File: config.mk
export PLATFORM = asap7
export DESIGN_NAME = apb_master_arb
export DESIGN_NICKNAME = d
export VERILOG_FILES = /design/src/rtl/apb_master_pkg.sv /design/src/rtl/apb_rr_arb2.sv /design/src/rtl/apb_master_arb.sv
export SDC_FILE = /design/constraint.sdc
export NUM_CORES = 1
export LEC_CHECK = 0
export ABC_AREA = 1
export BUFFER_PORTS_ARGS = -buffer_cell BUFx2_ASAP7_75t_R
export CAP_MARGIN = 20
export CORE_MARGIN = 0.5
export CORE_UTILIZATION = 52
export CORNER = BC
export DETAILED_ROUTE_END_ITERATION = 10
export PLACE_DENSITY_LB_ADDON = 0.08
export SETUP_SLACK_MARGIN = 40.0
export SYNTH_ARGS = -nofsm -noshare
export SYNTH_HDL_FRONTEND = slang
export SYNTH_HIERARCHICAL = 1
export SYNTH_MINIMUM_KEEP_SIZE = 0
export SYNTH_SLANG_ARGS = --single-unit
File: constraint.sdc
# times in ps, capacitances in fF
create_clock -name PCLK -period 290 [get_ports PCLK]
set_input_delay 14.5 -clock PCLK [delete_from_list [all_inputs] [get_ports PCLK]]
set_output_delay 14.5 -clock PCLK [all_outputs]
set_load 2 [all_outputs]
File: src/rtl/apb_master_pkg.sv
// Shared types and constants for the two-requester APB master.
package apb_master_pkg;
  typedef enum logic [1:0] {
    ST_IDLE   = 2'd0,
    ST_SETUP  = 2'd1,
    ST_ACCESS = 2'd2
  } state_e;

  localparam logic SLV1 = 1'b0;
  localparam logic SLV2 = 1'b1;

  localparam int REQ0 = 0;
  localparam int REQ1 = 1;
endpackage

File: src/rtl/apb_rr_arb2.sv
// Two-way round-robin arbiter; the requester not served last wins a tie.
module apb_rr_arb2
  import apb_master_pkg::*;
(
  input  logic       clk_i,
  input  logic       rst_i,
  input  logic [1:0] req_i,
  input  logic [1:0] mask_i,
  input  logic       upd_i,
  output logic [1:0] gnt_o
);
  logic       last_q;
  logic [1:0] eff;

  always_comb begin
    eff   = req_i & ~mask_i;
    gnt_o = eff;
    if (eff == 2'b11) gnt_o = last_q ? 2'b01 : 2'b10;
  end

  // Pointer starts at requester 1 so requester 0 wins the first tie.
  always_ff @(posedge clk_i or posedge rst_i) begin
    if (rst_i)                  last_q <= 1'b1;
    else if (upd_i && |gnt_o)   last_q <= gnt_o[REQ1];
  end
endmodule

File: src/rtl/apb_master_arb.sv
// Two-requester APB master with round-robin arbitration and slave decode.
// Optional ACCESS-phase timeout enabled by defining APB_MASTER_TIMEOUT_EN.
module apb_master_arb
  import apb_master_pkg::*;
#(
  parameter int ADDR_W         = 8,
  parameter int DATA_W         = 8,
  parameter int TIMEOUT_CYCLES = 16
) (
  input  logic                   PCLK,
  input  logic                   PRESET,
  input  logic [1:0]             req_valid,
  input  logic [1:0]             req_write,
  input  logic [1:0][ADDR_W:0]   req_addr,
  input  logic [1:0][DATA_W-1:0] req_wdata,
  output logic [1:0]             req_done,
  output logic                   req_err,
  output logic [DATA_W-1:0]      req_rdata,
  output logic                   PSEL1,
  output logic                   PSEL2,
  output logic                   PENABLE,
  output logic                   PWRITE,
  output logic [ADDR_W-1:0]      PADDR,
  output logic [DATA_W-1:0]      PWDATA,
  input  logic                   PREADY1,
  input  logic                   PREADY2,
  input  logic [DATA_W-1:0]      PRDATA1,
  input  logic [DATA_W-1:0]      PRDATA2
);
  state_e              state_q;
  logic [1:0]          gnt_q, done_q;
  logic                slv_q, psel1_q, psel2_q, penable_q, pwrite_q;
  logic [ADDR_W-1:0]   paddr_q;
  logic [DATA_W-1:0]   pwdata_q, rdata_q;

  logic [1:0]          mask, gnt;
  logic                gidx, rdy_sel, tmo, finish, launch;
  logic [DATA_W-1:0]   prdata_sel;

  // The finishing requester is masked so the other one can follow without an IDLE gap.
  assign mask       = (state_q == ST_ACCESS) ? gnt_q : 2'b00;
  assign gidx       = gnt[REQ1];
  assign rdy_sel    = (slv_q == SLV2) ? PREADY2 : PREADY1;
  assign prdata_sel = (slv_q == SLV2) ? PRDATA2 : PRDATA1;
  assign finish     = (state_q == ST_ACCESS) && (rdy_sel || tmo);
  assign launch     = (|gnt) && ((state_q == ST_IDLE) || finish);

  apb_rr_arb2 u_arb (
    .clk_i  (PCLK),
    .rst_i  (PRESET),
    .req_i  (req_valid),
    .mask_i (mask),
    .upd_i  (launch),
    .gnt_o  (gnt)
  );

`ifdef APB_MASTER_TIMEOUT_EN
  localparam int CNT_W = $clog2(TIMEOUT_CYCLES + 1);
  logic [CNT_W-1:0] cnt_q;
  logic             err_q;

  assign tmo     = (state_q == ST_ACCESS) && !rdy_sel && (cnt_q == CNT_W'(TIMEOUT_CYCLES - 1));
  assign req_err = err_q;

  always_ff @(posedge PCLK or posedge PRESET) begin
    if (PRESET) begin
      cnt_q <= '0;
      err_q <= 1'b0;
    end else begin
      err_q <= finish && tmo;
      if (launch)                             cnt_q <= '0;
      else if (state_q == ST_ACCESS && !finish) cnt_q <= cnt_q + 1'b1;
    end
  end
`else
  assign tmo     = 1'b0;
  assign req_err = 1'b0;
`endif

  always_ff @(posedge PCLK or posedge PRESET) begin
    if (PRESET) begin
      state_q   <= ST_IDLE;
      gnt_q     <= '0;
      done_q    <= '0;
      slv_q     <= 1'b0;
      psel1_q   <= 1'b0;
      psel2_q   <= 1'b0;
      penable_q <= 1'b0;
      pwrite_q  <= 1'b0;
      paddr_q   <= '0;
      pwdata_q  <= '0;
      rdata_q   <= '0;
    end else begin
      done_q <= '0;
      if (state_q == ST_SETUP) begin
        penable_q <= 1'b1;
        state_q   <= ST_ACCESS;
      end
      if (finish) begin
        state_q   <= ST_IDLE;
        psel1_q   <= 1'b0;
        psel2_q   <= 1'b0;
        penable_q <= 1'b0;
        done_q    <= gnt_q;
        if (tmo)            rdata_q <= '1;
        else if (!pwrite_q) rdata_q <= prdata_sel;
      end
      // A new grant overrides the return to IDLE on a back-to-back completion.
      if (launch) begin
        state_q   <= ST_SETUP;
        gnt_q     <= gnt;
        slv_q     <= req_addr[gidx][ADDR_W];
        psel1_q   <= (req_addr[gidx][ADDR_W] == SLV1);
        psel2_q   <= (req_addr[gidx][ADDR_W] == SLV2);
        penable_q <= 1'b0;
        pwrite_q  <= req_write[gidx];
        paddr_q   <= req_addr[gidx][ADDR_W-1:0];
        pwdata_q  <= req_wdata[gidx];
      end
    end
  end

  assign req_done  = done_q;
  assign req_rdata = rdata_q;
  assign PSEL1     = psel1_q;
  assign PSEL2     = psel2_q;
  assign PENABLE   = penable_q;
  assign PWRITE    = pwrite_q;
  assign PADDR     = paddr_q;
  assign PWDATA    = pwdata_q;
endmodule

File: asap7_excerpts/config.mk
# From asap7/config.mk (excerpt)
# The design's config.mk overrides what is set with ?=.
export DONT_USE_CELLS          = *x1p*_ASAP7* *xp*_ASAP7*
export DONT_USE_CELLS          += SDF* ICG*
export PLACE_DENSITY ?= 0.60
export MIN_ROUTING_LAYER       ?= M2
export MIN_CLK_ROUTING_LAYER   ?= M4
export MAX_ROUTING_LAYER       ?= M7
File: asap7_excerpts/tech.lef
# From asap7/lef/asap7_tech_1x_201209.lef (excerpt)
LAYER M1
  TYPE ROUTING ;
  DIRECTION VERTICAL ;
  PITCH 0.036 ;
  WIDTH 0.018 ;
END M1
LAYER M2
  TYPE ROUTING ;
  DIRECTION HORIZONTAL ;
  WIDTH 0.018 ;
  PITCH 0.045 0.036 ;
END M2
LAYER M3
  TYPE ROUTING ;
  DIRECTION VERTICAL ;
  PITCH 0.036 ;
  WIDTH 0.018 ;
END M3
LAYER M4
  TYPE ROUTING ;
  DIRECTION HORIZONTAL ;
  PITCH 0.048 ;
  WIDTH 0.024 ;
END M4
LAYER M5
  TYPE ROUTING ;
  DIRECTION VERTICAL ;
  PITCH 0.048 ;
  WIDTH 0.024 ;
END M5
LAYER M6
  TYPE ROUTING ;
  DIRECTION HORIZONTAL ;
  PITCH 0.064 ;
  WIDTH 0.032 ;
END M6
LAYER M7
  TYPE ROUTING ;
  DIRECTION VERTICAL ;
  PITCH 0.064 ;
  WIDTH 0.032 ;
  TYPE ROUTING ;
  DIRECTION VERTICAL ;
END M7
# From asap7/lef/asap7sc7p5t_28_R_1x_220121a.lef (excerpt)
SITE asap7sc7p5t
  CLASS CORE ;
  SIZE 0.054 BY 0.270 ;
END asap7sc7p5t
File: asap7_excerpts/setRC.tcl
# From asap7/setRC.tcl (excerpt)
# Resistance in kohm and capacitance in fF, per um of wire. Final timing uses extracted values instead.
set_layer_rc -layer M2 -resistance 4.62311E-02 -capacitance 1.84542E-01
set_layer_rc -layer M3 -resistance 3.63251E-02 -capacitance 1.53955E-01
set_layer_rc -layer M4 -resistance 2.03083E-02 -capacitance 1.89434E-01
set_layer_rc -layer M5 -resistance 1.93005E-02 -capacitance 1.71593E-01
set_layer_rc -layer M6 -resistance 1.18619E-02 -capacitance 1.76146E-01
set_layer_rc -layer M7 -resistance 1.25311E-02 -capacitance 1.47030E-01
set_wire_rc -signal -resistance 3.23151E-02 -capacitance 1.73323E-01
set_wire_rc -clock -resistance 5.13971E-02 -capacitance 1.44549E-01
File: asap7_excerpts/cells.lib
/* Parts of the Liberty data used for synthesis and timing (excerpt, values as in the source).
   Cells: for some kinds of gate, the type with the most total area after synthesis of run 1. Some
   cells of the worst setup path after synthesis of run 1 are included. Some of that path's arcs
   have their delay table, in full. Further tables are examples, with their first few index points
   only. All files have the units and conditions of the first. Everything else is left out. */
/* asap7/lib/NLDM/asap7sc7p5t_OA_RVT_FF_nldm_211120.lib.gz */
library (asap7sc7p5t_OA_RVT_FF_nldm_211120) {
  delay_model : table_lookup;
  capacitive_load_unit (1,ff);
  leakage_power_unit : "1pW";
  time_unit : "1ps";
  voltage_unit : "1V";
  nom_temperature : 0;
  nom_voltage : 0.77;
  operating_conditions (PVT_0P77V_0C) {
    process : 1;
    temperature : 0;
    voltage : 0.77;
  }
  lu_table_template (delay_template_7x7_x1) {
    variable_1 : input_net_transition;
    variable_2 : total_output_net_capacitance;
  }
  cell (OA21x2_ASAP7_75t_R) {
    area : 0.10206;
    pin (Y) {
      direction : output;
      function : "(A1 * B) + (A2 * B)";
      timing () {
        related_pin : "A1";
        timing_sense : positive_unate;
        timing_type : combinational;
        cell_fall (delay_template_7x7_x1) {
          index_1 ("5, 10, 20, 40, 80, 160, 320");
          index_2 ("1.44, 2.88, 5.76, 11.52, 23.04, 46.08, 92.16");
          values ( \
            "16.9888, 19.4744, 23.5925, 30.8285, 44.4644, 71.2803, 124.764", \
            "18.0556, 20.5361, 24.6566, 31.9028, 45.534, 72.3642, 125.871", \
            "20.2547, 22.7275, 26.8179, 34.0033, 47.6281, 74.5127, 127.923", \
            "23.7309, 26.284, 30.5035, 37.8566, 51.5199, 78.3427, 131.831", \
            "29.0106, 31.7012, 36.047, 43.5237, 57.2979, 84.1206, 137.581", \
            "36.7434, 39.6477, 44.2654, 51.9074, 65.7758, 92.7177, 146.326", \
            "48.0763, 51.3305, 56.2412, 64.256, 78.4745, 105.434, 158.912" \
          );
        }
      }
    }
    pin (A1) {
      direction : input;
      capacitance : 0.618357;
      rise_capacitance : 0.61012;
      fall_capacitance : 0.618357;
    }
    pin (A2) {
      direction : input;
      capacitance : 0.64849;
      rise_capacitance : 0.64849;
      fall_capacitance : 0.648421;
    }
    pin (B) {
      direction : input;
      capacitance : 0.636321;
      rise_capacitance : 0.636321;
      fall_capacitance : 0.629252;
    }
  }
}
/* asap7/lib/NLDM/asap7sc7p5t_SIMPLE_RVT_FF_nldm_211120.lib.gz */
library (asap7sc7p5t_SIMPLE_RVT_FF_nldm_250407) {
  lu_table_template (delay_template_7x7) {
    variable_1 : input_net_transition;
    variable_2 : total_output_net_capacitance;
  }
  power_lut_template (power_template_7x7) {
    variable_1 : input_transition_time;
    variable_2 : total_output_net_capacitance;
  }
  cell (AND2x2_ASAP7_75t_R) {
    area : 0.08748;
    cell_leakage_power : 91.3895;
    leakage_power () {
      value : 91.3895;
    }
    pin (Y) {
      direction : output;
      function : "(A * B)";
    }
    pin (A) {
      direction : input;
      capacitance : 0.565527;
      rise_capacitance : 0.565527;
      fall_capacitance : 0.554236;
    }
    pin (B) {
      direction : input;
      capacitance : 0.577011;
      rise_capacitance : 0.576139;
      fall_capacitance : 0.577011;
    }
  }
  cell (NAND2x1_ASAP7_75t_R) {
    area : 0.08748;
    cell_leakage_power : 73.0228;
    leakage_power () {
      value : 73.0228;
    }
    pin (Y) {
      direction : output;
      function : "(!A) + (!B)";
      internal_power () {
        related_pin : "B";
        rise_power (power_template_7x7) {
          index_1 ("5, 10");
          index_2 ("0.72, 1.44, 2.88");
          values ( \
            "0.258992, 0.283162, 0.305277", \
            "0.236216, 0.257186, 0.281577" \
          );
        }
      }
    }
    pin (A) {
      direction : input;
      capacitance : 1.07898;
      rise_capacitance : 1.07898;
      fall_capacitance : 1.04531;
    }
    pin (B) {
      direction : input;
      capacitance : 1.08055;
      rise_capacitance : 1.07894;
      fall_capacitance : 1.08055;
    }
  }
  cell (NOR2x2_ASAP7_75t_R) {
    area : 0.1458;
    pin (Y) {
      direction : output;
      function : "(!A * !B)";
      timing () {
        related_pin : "B";
        timing_sense : negative_unate;
        timing_type : combinational;
        cell_rise (delay_template_7x7) {
          index_1 ("5, 10, 20, 40, 80, 160, 320");
          index_2 ("1.44, 2.88, 5.76, 11.52, 23.04, 46.08, 92.16");
          values ( \
            "6.09016, 8.06951, 11.8775, 19.3542, 34.1921, 63.8194, 123.039", \
            "7.48035, 9.57951, 13.4041, 20.9057, 35.7729, 65.4195, 124.63", \
            "9.25752, 12.0381, 16.54, 24.08, 38.9748, 68.6449, 127.871", \
            "11.6423, 15.2468, 21.14, 30.3126, 45.4381, 75.0007, 134.34", \
            "14.76, 19.5049, 27.2185, 39.2934, 57.8292, 88.1072, 147.358", \
            "18.9692, 25.131, 35.1373, 51.0353, 75.4672, 112.901, 173.518", \
            "24.5708, 32.5985, 45.5831, 66.4232, 98.5469, 147.987, 223.113" \
          );
        }
      }
    }
    pin (A) {
      direction : input;
      capacitance : 2.10831;
      rise_capacitance : 2.03878;
      fall_capacitance : 2.10831;
    }
    pin (B) {
      direction : input;
      capacitance : 2.22658;
      rise_capacitance : 2.22658;
      fall_capacitance : 2.22236;
    }
  }
}
/* asap7/lib/NLDM/asap7sc7p5t_SEQ_RVT_FF_nldm_220123.lib */
library (asap7sc7p5t_SEQ_RVT_FF_nldm_220123) {
  power_lut_template (passive_power_template_7x1) {
    variable_1 : input_transition_time;
  }
  cell (DFFASRHQNx1_ASAP7_75t_R) {
    area : 0.37908;
    leakage_power () {
      value : 190.671;
    }
    pin (QN) {
      direction : output;
      function : "IQN";
    }
    pin (CLK) {
      direction : input;
      capacitance : 0.503152;
      rise_capacitance : 0.503152;
      fall_capacitance : 0.502958;
      internal_power () {
        when : "(!D * !RESETN * !SETN * !QN)";
        rise_power (passive_power_template_7x1) {
          index_1 ("5, 10");
          values ( \
            "0.3345, 0.32966" \
          );
        }
      }
    }
    pin (D) {
      direction : input;
      capacitance : 0.623429;
      rise_capacitance : 0.623429;
      fall_capacitance : 0.620511;
    }
    pin (RESETN) {
      direction : input;
      capacitance : 0.802909;
      rise_capacitance : 0.802909;
      fall_capacitance : 0.800303;
    }
    pin (SETN) {
      direction : input;
      capacitance : 1.16446;
      rise_capacitance : 1.16211;
      fall_capacitance : 1.16446;
    }
    ff (IQN,IQNN) {
      clear : "!SETN";
      clocked_on : "CLK";
      next_state : "!D";
      preset : "!RESETN";
    }
  }
}
== Cells and area after synthesis of run 1, for the excerpt's cell types ==
Cells by type
  DFFASRHQNx1: number 35, area of all instances 13.268 um2
  NAND2x1: number 52, area of all instances 4.549 um2
  AND2x2: number 28, area of all instances 2.449 um2
  NOR2x2: number 2, area of all instances 0.292 um2
  OA21x2: number 1, area of all instances 0.102 um2
  other types (16): number 140, area of all instances 13.064 um2
  all cells: number 258, area of all instances 33.724 um2

== Slew, load and delay along the worst setup path after synthesis of run 1 ==
OpenSTA, ideal clock, no wires.
Start of the path
  kind: flip-flop to flip-flop
  launch clock arrival: 0.0 ps
Arcs
  DFFASRHQNx1: pins CLK -> QN, edge in and out rise -> rise, input slew 0.0 ps, fanout 3, load 5.36 fF, cell delay 53.1 ps
  INVx5: pins A -> Y, edge in and out rise -> fall, input slew 41.6 ps, fanout 4, load 6.10 fF, cell delay 11.9 ps
  NAND2x2: pins B -> Y, edge in and out fall -> rise, input slew 14.9 ps, fanout 3, load 3.45 fF, cell delay 12.3 ps
  NOR2x1: pins B -> Y, edge in and out rise -> fall, input slew 21.5 ps, fanout 2, load 1.87 fF, cell delay 12.9 ps
  INVx2: pins A -> Y, edge in and out fall -> rise, input slew 17.1 ps, fanout 1, load 2.22 fF, cell delay 9.2 ps
  NAND2x2: pins B -> Y, edge in and out rise -> fall, input slew 11.0 ps, fanout 3, load 4.75 fF, cell delay 10.4 ps
  OA21x2: pins A1 -> Y, edge in and out fall -> fall, input slew 14.5 ps, fanout 4, load 2.94 fF, cell delay 21.6 ps
  NOR2x1: pins B -> Y, edge in and out fall -> rise, input slew 12.7 ps, fanout 2, load 1.93 fF, cell delay 11.5 ps
  AOI21x1: pins B -> Y, edge in and out rise -> fall, input slew 16.4 ps, fanout 4, load 4.82 fF, cell delay 16.2 ps
  BUFx6f: pins A -> Y, edge in and out fall -> fall, input slew 28.2 ps, fanout 11, load 11.20 fF, cell delay 22.5 ps
  INVx1: pins A -> Y, edge in and out fall -> rise, input slew 13.5 ps, fanout 1, load 2.52 fF, cell delay 12.8 ps
  NOR3x2: pins C -> Y, edge in and out rise -> fall, input slew 18.1 ps, fanout 1, load 2.22 fF, cell delay 14.6 ps
  NOR2x2: pins B -> Y, edge in and out fall -> rise, input slew 18.5 ps, fanout 1, load 0.62 fF, cell delay 7.5 ps
At the end point
  arrival time: 216.5 ps
  data required time: 275.1 ps
  setup slack: 58.6 ps

==> flow_metrics.tcl, run 1 <==
set metrics [dict create \
    r2r_end "PADDR[3]" \
    seq_area_frac_synth 0.393 \
    syn2layout_area_growth_pct 34.7 \
    numClockSinks 35 \
    dieHeight_um 9.05 \
    slew_headroom 0.327 \
    cap_violations 0 \
    arrival_ps 271 \
    clockBufferDepth 2 \
    r2r_start "PENABLE" \
    worstPathRequired_ps 315 \
    wirelength_um 590 \
    drtPass1Iterations 2 \
    start_util 0.539 \
    synth_ff_type "DFFASRHQNx1" \
    rsz0062_at_grt "false" \
    die_w_um 9.05 \
    fmax_ghz 4.07 \
    ys_seq_elements 35 \
    cts_tree "done" \
    routed-via-count 2487 \
    yosys.area.top_type_share 0.393 \
    wl_m2_um 213 \
    core_um2 62.6 \
    io_pins 89 \
    final_util 0.726 \
    dieArea_um2 82.0 \
    setup_tns_ps 0 \
    async_reset_ff_frac 1.00 \
    hold_violations 0 \
    clk_pin_slew_ps 24 \
    grt_max_degree 35 \
    row_count 29 \
    grt_use_total 0.0974 \
    worst_slew_pin_slew_ps 215 \
    status "complete, no violations" \
    vias_per_cell 5.35 \
    port_buffers 87 \
    setup_viol 0 \
    first_iter_violations 20 \
    synthAdderAreaFrac 0 \
    drv_slew 0 \
    wire_per_inst_um 1.27 \
    timing.reg2reg.setup_slack_ps 45 \
    hp-class "in -> reg" \
    clk_latency_ps 38 \
    grt_pass1_vias 2519 \
    path_max_fanout 19 \
    antennaDiodeCount 0 \
    skew_ps 2.97 \
    synth_compound_area_frac 0.147 \
    power.density_nw_per_um2 28000 \
    wl_m4_um 57 \
    fin_cells 465 \
    end_kind "register" \
    power_uw 1270 \
    ys_top_cells_by_count "NAND2x1 (52), INVx1 (42), DFFASRHQNx1 (35)" \
    route.antenna.remaining_nets 0 \
    nFillCells 342 \
    drive_gt1_frac 0.462 \
    ir_drop_mv 7.73 \
    rr_worst_depth 11 \
    yosysMostFrequentCell "NAND2x1" \
    leakage_uw 0.0239 \
    synth_comb_area_leader "simple AND/OR/NAND/NOR gates" \
    post-route-min-period_ps 245 \
    critPathKind "reg -> reg" \
    root_buffer "BUFx2" \
    finalCritPeriodShare 0.846 \
    ys_top_cells_by_area "DFFASRHQNx1 (39%), NAND2x1 (13%), NAND2x2 (11%), AND2x2 (7.3%), INVx1 (5.4%)" \
    htree_levels 2 \
    postSynthAreaPerCell_um2 0.131 \
    yosys.area_share.simple 0.354 \
    syn_inst 258 \
    ys_warn_count 33 \
    dp_cells 428 \
    grt_pass1_wl_um 998 \
    cp-endpoint "PADDR[3]" \
    yosysUniqueCellTypes 21 \
    place_congestion 0.543 \
    dr_wl_m3_um 294 \
    drc_errors 0 \
    synth_xor_area_frac 0 \
    synth_top_cell_by_area "DFFASRHQNx1" \
    overflow 0 \
    cts_made_buffers 5 \
    nets 464 \
    startpoint_type "register" \
    cp-startpoint "PENABLE" \
    dpl.hpwl_um 437 \
    synth_area_um2 33.7 \
]
## worst min-delay path by stage
| stage | start | endpoint | slack, ps | depth (start not counted) |
|---|---|---|---|---|
| after detailed placement | PRESET | u_arb/last_q | 14 | 2 |
| after global routing | req_wdata[4] | PWDATA[4] | 0.6 | 4 |
| after floorplan | PRESET | u_arb/last_q | -1 | 1 |
| after CTS | req_wdata[4] | PWDATA[4] | 0.02 | 4 |
| after global placement | PRESET | u_arb/last_q | 13 | 2 |
| final | req_wdata[4] | PWDATA[4] | 0.6 | 4 |
## flip-flops by register name, summed over array words and instances (netlist names)
name / flops
gnt_q: 2
PADDR: 8
req_rdata: 8
PSEL1: 1
PSEL2: 1
PWDATA: 8
PENABLE: 1
u_arb/last_q: 1
req_done: 2
state_q: 1
slv_q: 1
PWRITE: 1
## placed cells by master (no fill, tap or decap)
master	netlist	final
AND2x2	28	28
AO21x1	18	18
AOI21x1	15	15
BUFx10	0	1
BUFx2	4	118
BUFx3	1	2
BUFx6f	4	3
BUFx8	0	2
DFFASRHQNx1	35	35
INVx1	42	41
INVx2	3	4
INVx5	1	1
NAND2x1	52	52
NAND2x2	25	25
NOR2x1	8	8
NOR2x2	2	2
NOR3x2	1	1
OA21x2	1	1
OAI21x1	13	14
TIEHIx1	2	35
TIELOx1	1	1
## per-layer routing
layer	global-route usage	up-vias	share of wire
M1	-	1022	-
M2	0.212	1251	0.36
M3	0.200	161	0.50
M4	0.0353	53	0.097
M5	0.0292	0	0.041
M6	0	0	0
M7	0	-	0
## worst max-delay path: stages, from the launching register on
cell and delay, ps:
DFFASRHQNx1 60, INVx5 13, NAND2x2 10, NOR2x1 12, INVx2 8, NAND2x2 13, OA21x2 22, NOR2x1 12
AOI21x1 18, BUFx10 24, NAND2x2 12, NAND2x2 8
## area by class of cell
type	count	area (um2)	area share
Clock buffer	8	0.787	0.0173
Inverter	46	2.13	0.0469
Tie cell	36	1.57	0.0347
Tap cell	58	1.69	0.0372
Sequential cell	35	13.3	0.292
Multi-Input combinational cell	164	17.0	0.374
Timing Repair Buffer	118	8.98	0.198
## timing repair
item / 4_1_cts / 5_1_grt
hold buffers: 24 / 1
hold endpoints to repair: 14 / 1
endpoints found under the setup margin: 20 / 19
setup buffers: 0 / 3
cloned: 1 / 0
resized for setup: 1 / 1
## per-stage QoR
| stage | hold WS (ps) | setup WS (ps) | cell area, um2 |
|---|---|---|---|
| 3_3_place_gp | 13.2 | 25.9 | 42.2 |
| 2_1_floorplan | -1.34 | 58.6 | 35.2 |
| 5_1_grt | 0.589 | 38.6 | 45.4 |
| 3_5_place_dp | 13.7 | 21.4 | 42.2 |
| 4_1_cts | 0.0214 | 40.4 | 44.9 |
| 6_report | 0.617 | 44.5 | 45.4 |
## power breakdown
group	internal [uW]	switching, uW	total, uW
Clock	58.4	60.0	118
Sequential	297	55.9	353
Combinational	330	470	801
Total	686	586	1270
## cells by family after synthesis
family,Yosys count
AO/OA/AOI/OAI,47
other,3
AND/OR/NAND/NOR,116
buffers and inverters,57
flip-flops,35
No activity file was read; power rests on OpenSTA's default activity.
==> run 2: changes to the inputs <==
==> constraint.sdc (replaced) <==
# times in ps, capacitances in fF
create_clock -name PCLK -period 240 [get_ports PCLK]
set_input_delay 12 -clock PCLK [delete_from_list [all_inputs] [get_ports PCLK]]
set_output_delay 12 -clock PCLK [all_outputs]
set_load 2 [all_outputs]
==> flow_metrics.tcl, run 2 (synthesis results as in run 1) <==
set metrics [dict create \
    hold_violations 0 \
    startpoint_type "register" \
    first_iter_violations 20 \
    clockBufferDepth 2 \
    cts_made_buffers 5 \
    nets 496 \
    crit_buf_inv 4 \
    worst_slew_pin_slew_ps 115 \
    arrival_ps 246 \
    die_w_um 9.05 \
    htree_levels 2 \
    drtPass1Iterations 3 \
    worst_path_most_repeated_cell "NAND2x2" \
    finalCritPeriodShare 0.922 \
    setup_slack_ps 18.8 \
    grt_pass1_wl_mm 1.11 \
    post-route-min-period_ps 221 \
    dieHeight_um 9.05 \
    root_buffer "BUFx2" \
    start_util 0.539 \
    critPathKind "reg -> reg" \
    drive_gt1_frac 0.515 \
    routed-via-count 2712 \
    port_buffers 87 \
    antennaDiodeCount 0 \
    cap_violations 0 \
    numClockSinks 35 \
    row_count 29 \
    worstPathRequired_ps 265 \
    wl_m2_um 233 \
    critical_path.max_stage_delay_ps 55 \
    r2r_start "PENABLE" \
    final_common_cell "BUFx2" \
    dr_wl_m3_um 349 \
    dpl.hpwl_um 445 \
    wl_m4_um 61 \
    cts_tree "done" \
    route.antenna.remaining_nets 0 \
    power.density_nw_per_um2 33900 \
    wirelength_um 675 \
    power_uw 1650 \
    grt_pass1_vias 2698 \
    drc_errors 0 \
    overflow 0 \
    slew_headroom 0.642 \
    leakage_uw 0.0265 \
    final_util 0.776 \
    setup_tns_ps 0 \
    grt_max_degree 19 \
    vias_per_cell 5.46 \
    clk_latency_ps 37 \
    ir_drop_mv 10.6 \
    core_um2 62.6 \
    place_congestion 0.516 \
    cp_cell_sequence "INVx5 > NAND2x2 > NOR2x1 > INVx2 > NAND2x2 > OA21x2 > BUFx6f > BUFx3 > AND2x2 > AO21x1 > NAND2x2 > NAND2x2" \
    drv_slew 0 \
    clk_pin_slew_ps 24 \
    hp-class "in -> reg" \
    path_max_fanout 5 \
    grt_use_total 0.108 \
    rsz0062_at_grt "true" \
    slowest_stage "DFFASRHQNx1" \
    cp_top_family "simple AND/OR/NAND/NOR gates" \
    skew_ps 2.68 \
    final_cell_mix "BUFx2 (137), NAND2x1 (50), INVx1 (39), DFFASRHQNx1 (35), TIEHIx1 (35)" \
    cp-startpoint "PENABLE" \
    status "complete, no violations" \
    wire_per_inst_um 1.36 \
    end_kind "register" \
    fmax_ghz 4.52 \
    dieArea_um2 82.0 \
    syn2layout_area_growth_pct 44.0 \
    min_from "req_addr[17]" \
    dp_slack_ps 11.6 \
    setup_viol 0 \
    io_pins 89 \
]
-- run 2: final cells by class --
type | count | area, um2
fill | 340 | 14.0
clock buffer | 8 | 0.787
tie | 36 | 1.57
timing repair buffer | 151 | 12.0
inverter | 46 | 2.20
tap | 58 | 1.69
sequential | 35 | 13.3
multi-input combinational | 163 | 17.0
-- run 2: worst paths after layout --
kind	slack, ps	depth (start not counted)	end
setup / recovery	19	12	PADDR[0]
hold / removal	1	5	PSEL2
setup reg to reg	19	12	PADDR[0]
hold reg to reg	40	1	gnt_q[0]
max in group asynchronous	165	4	req_rdata[4]
min in group asynchronous	1	5	u_arb/last_q
-- run 2: timing repair --
item / 4_1_cts / 5_1_grt
resized for setup: 17 / 3
hold buffers: 41 / 2
gates cloned: 4 / 1
setup endpoints to repair: 24 / 24
setup buffers: 5 / 1
pin swaps: 7 / 3
hold endpoints to repair: 39 / 2
-- run 2: report_power, final --
part	internal [uW]	leakage [uW]	switching (uW)	total, uW
registers	358	0.00396	56.5	415
logic	477	0.0220	610	1090
clock network	70.7	0.000565	72.7	143
-- run 2: worst reg2reg max path, delay by kind of cell, from the launching register on --
family	cells	stage delay (ps)
AND/OR/NAND/NOR	6	62
flip-flops	1	55
buffers and inverters	4	52
AO/OA/AOI/OAI	2	40
-- run 2: stage by stage --
step	std cells	hold WS [ps]	cell area, um2
finish	497	1.30	48.6
global placement	435	10.7	43.0
detailed placement	435	11.1	43.0
CTS	493	0.0311	48.2
floorplan	291	-3.84	35.2
global route	497	0.213	48.6
-- run 2: routing by layer --
metal | track usage | up-vias | share of wire
M4 | 0.0275 | 45 | 0.090
M2 | 0.230 | 1418 | 0.35
M6 | 0 | 0 | 0
M7 | 0 | - | 0
M5 | 0.0346 | 0 | 0.044
M3 | 0.234 | 165 | 0.52
M1 | - | 1084 | -
==> run 3: changes to the inputs <==
--- a/config.mk
+++ b/config.mk
@@ -12,7 +12,7 @@
 export CORE_UTILIZATION = 52
 export CORNER = BC
 export DETAILED_ROUTE_END_ITERATION = 10
-export PLACE_DENSITY_LB_ADDON = 0.08
+export PLACE_DENSITY = 0.89
 export SETUP_SLACK_MARGIN = 40.0
 export SYNTH_ARGS = -nofsm -noshare
 export SYNTH_HDL_FRONTEND = slang
==> flow_metrics.tcl, run 3 (synthesis results as in run 1) <==
set metrics [dict create \
    status "complete, no violations" \
    wirelength_um 706 \
    numClockSinks 35 \
    worst_slew_pin_slew_ps 67.2 \
    final_util 0.797 \
    worstPathRequired_ps 268 \
    dpl.hpwl_um 468 \
    nets 508 \
    dieArea_um2 82.0 \
    dieHeight_um 9.05 \
    setup_viol 0 \
    cts_tree "done" \
    route.antenna.remaining_nets 0 \
    grt_pass1_vias 2759 \
    post-route-min-period_ps 225 \
    finalCritPeriodShare 0.938 \
    clk_pin_slew_ps 24 \
    sw_frac_of_total 0.450 \
    final_cell_mix "BUFx2 (142), NAND2x1 (45), INVx1 (39), DFFASRHQNx1 (35), TIEHIx1 (35)" \
    power_frac_seq 0.245 \
    multi_input_area_um2 17.4 \
    p_int_uw 935 \
    power_switching_uw 763 \
    power.share.clock 0.084 \
    end_kind "register" \
    leakage_uw 0.0278 \
    grt_use_total 0.116 \
    dp_slack_ps 4.03 \
    core_um2 62.6 \
    start_util 0.539 \
    vias_per_cell 5.48 \
    drive_gt1_frac 0.541 \
    critPathKind "reg -> reg" \
    final_common_cell "BUFx2" \
    drtPass1Iterations 3 \
    fmax_ghz 4.44 \
    grt_pass1_wl_mm 1.17 \
    arrival_ps 254 \
    first_iter_violations 30 \
    root_buffer "BUFx2" \
    regArea_um2 13.3 \
    startpoint_type "register" \
    rsz0062_at_grt "true" \
    wire_per_inst_um 1.39 \
    die_w_um 9.05 \
    power_uw 1700 \
    io_pins 89 \
    skew_ps 3.33 \
    holdWs_ps 6.46 \
    timing.reg2reg.setup_slack_ps 15 \
    drc_errors 0 \
    slew_headroom 0.790 \
    power.density_nw_per_um2 34000 \
    antennaDiodeCount 0 \
    comb_power_share 0.671 \
    ir_drop_mv 8.63 \
    hold_violations 0 \
    row_count 29 \
    syn2layout_area_growth_pct 47.9 \
    clockBufferDepth 2 \
    place_congestion 0.543 \
    hp-class "in -> reg" \
    port_buffers 87 \
    routed-via-count 2788 \
    htree_levels 2 \
    grt_max_degree 29 \
    path_max_fanout 6 \
    clk_latency_ps 38 \
    overflow 0 \
    setup_tns_ps 0 \
    drv_slew 0 \
    nFillCells 271 \
    setup_slack_ps 14.9 \
    cap_violations 0 \
    cts_made_buffers 5 \
]
[run 3: cell count changes in the layout (fill, tap and decap cells not counted), moves of 2 or more]
cell,delta
NAND2x1,-5
NAND2x2,+5
BUFx2,+5
BUFx6f,+5
BUFx3,+4
BUFx10,-2
[run 3: path summary, 6_finish.rpt]
| check | startpoint | endpoint | cells past startpoint |
|---|---|---|---|
| max | PENABLE | u_arb/last_q | 11 |
| min | PRDATA1[0] | req_rdata[0] | 5 |
| max reg2reg | PENABLE | u_arb/last_q | 11 |
| min reg2reg | gnt_q[1] | gnt_q[1] | 1 |
| max in group asynchronous | PRESET | req_rdata[1] | 6 |
| min in group asynchronous | PRESET | u_arb/last_q | 6 |
[run 3: power by group through the flow]
| stage | Sequential (uW) | Clock, uW | Combinational [uW] |
|---|---|---|---|
| after floorplan | 419 | 0 | 798 |
| after global placement | 423 | 0 | 939 |
| after detailed placement | 425 | 0 | 950 |
| after CTS | 415 | 145 | 1100 |
| after global routing | 421 | 151 | 1190 |
| final | 416 | 143 | 1140 |
[run 3: layout make-up]
class | count | share of cell area
Timing Repair Buffer | 163 | 0.261
Multi-Input combinational cell | 163 | 0.348
Tie cell | 36 | 0.0316
Sequential cell | 35 | 0.266
Tap cell | 58 | 0.0339
Clock buffer | 8 | 0.0158
Inverter | 46 | 0.0436
[run 3: through the flow]
stage                     instance area, um2  cells
after floorplan                         35.2    291
after global placement                  42.9    435
after detailed placement                42.9    435
after CTS                               48.8    500
after global routing                    49.9    509
final                                   49.9    509
[run 3: worst max-delay path: stages (launching register included)]
cell and delay, ps:
DFFASRHQNx1 56, INVx5 10, NAND2x2 9, NOR2x1 12
INVx2 8, NAND2x2 11, OA21x2 24, NOR2x2 12
AOI21x1 25, BUFx6f 24, AOI21x1 12, NOR2x2 8
[run 3: metal layers]
metal / share of wire / routed length (um) / vias up / global-route usage
M1: - / - / 1109 / -
M2: 0.32 / 225 / 1454 / 0.233
M3: 0.53 / 376 / 183 / 0.259
M4: 0.10 / 72 / 42 / 0.0379
M5: 0.044 / 31 / 0 / 0.0340
M6: 0 / 0 / 0 / 0
M7: 0 / 0 / - / 0
[run 3: what timing repair did]
action,in CTS,in global routing
cloned,4,0
pin swaps,8,3
setup endpoints to repair,24,26
hold endpoints to repair,34,3
hold buffers,46,3
setup buffers,7,6
resized for setup,29,3
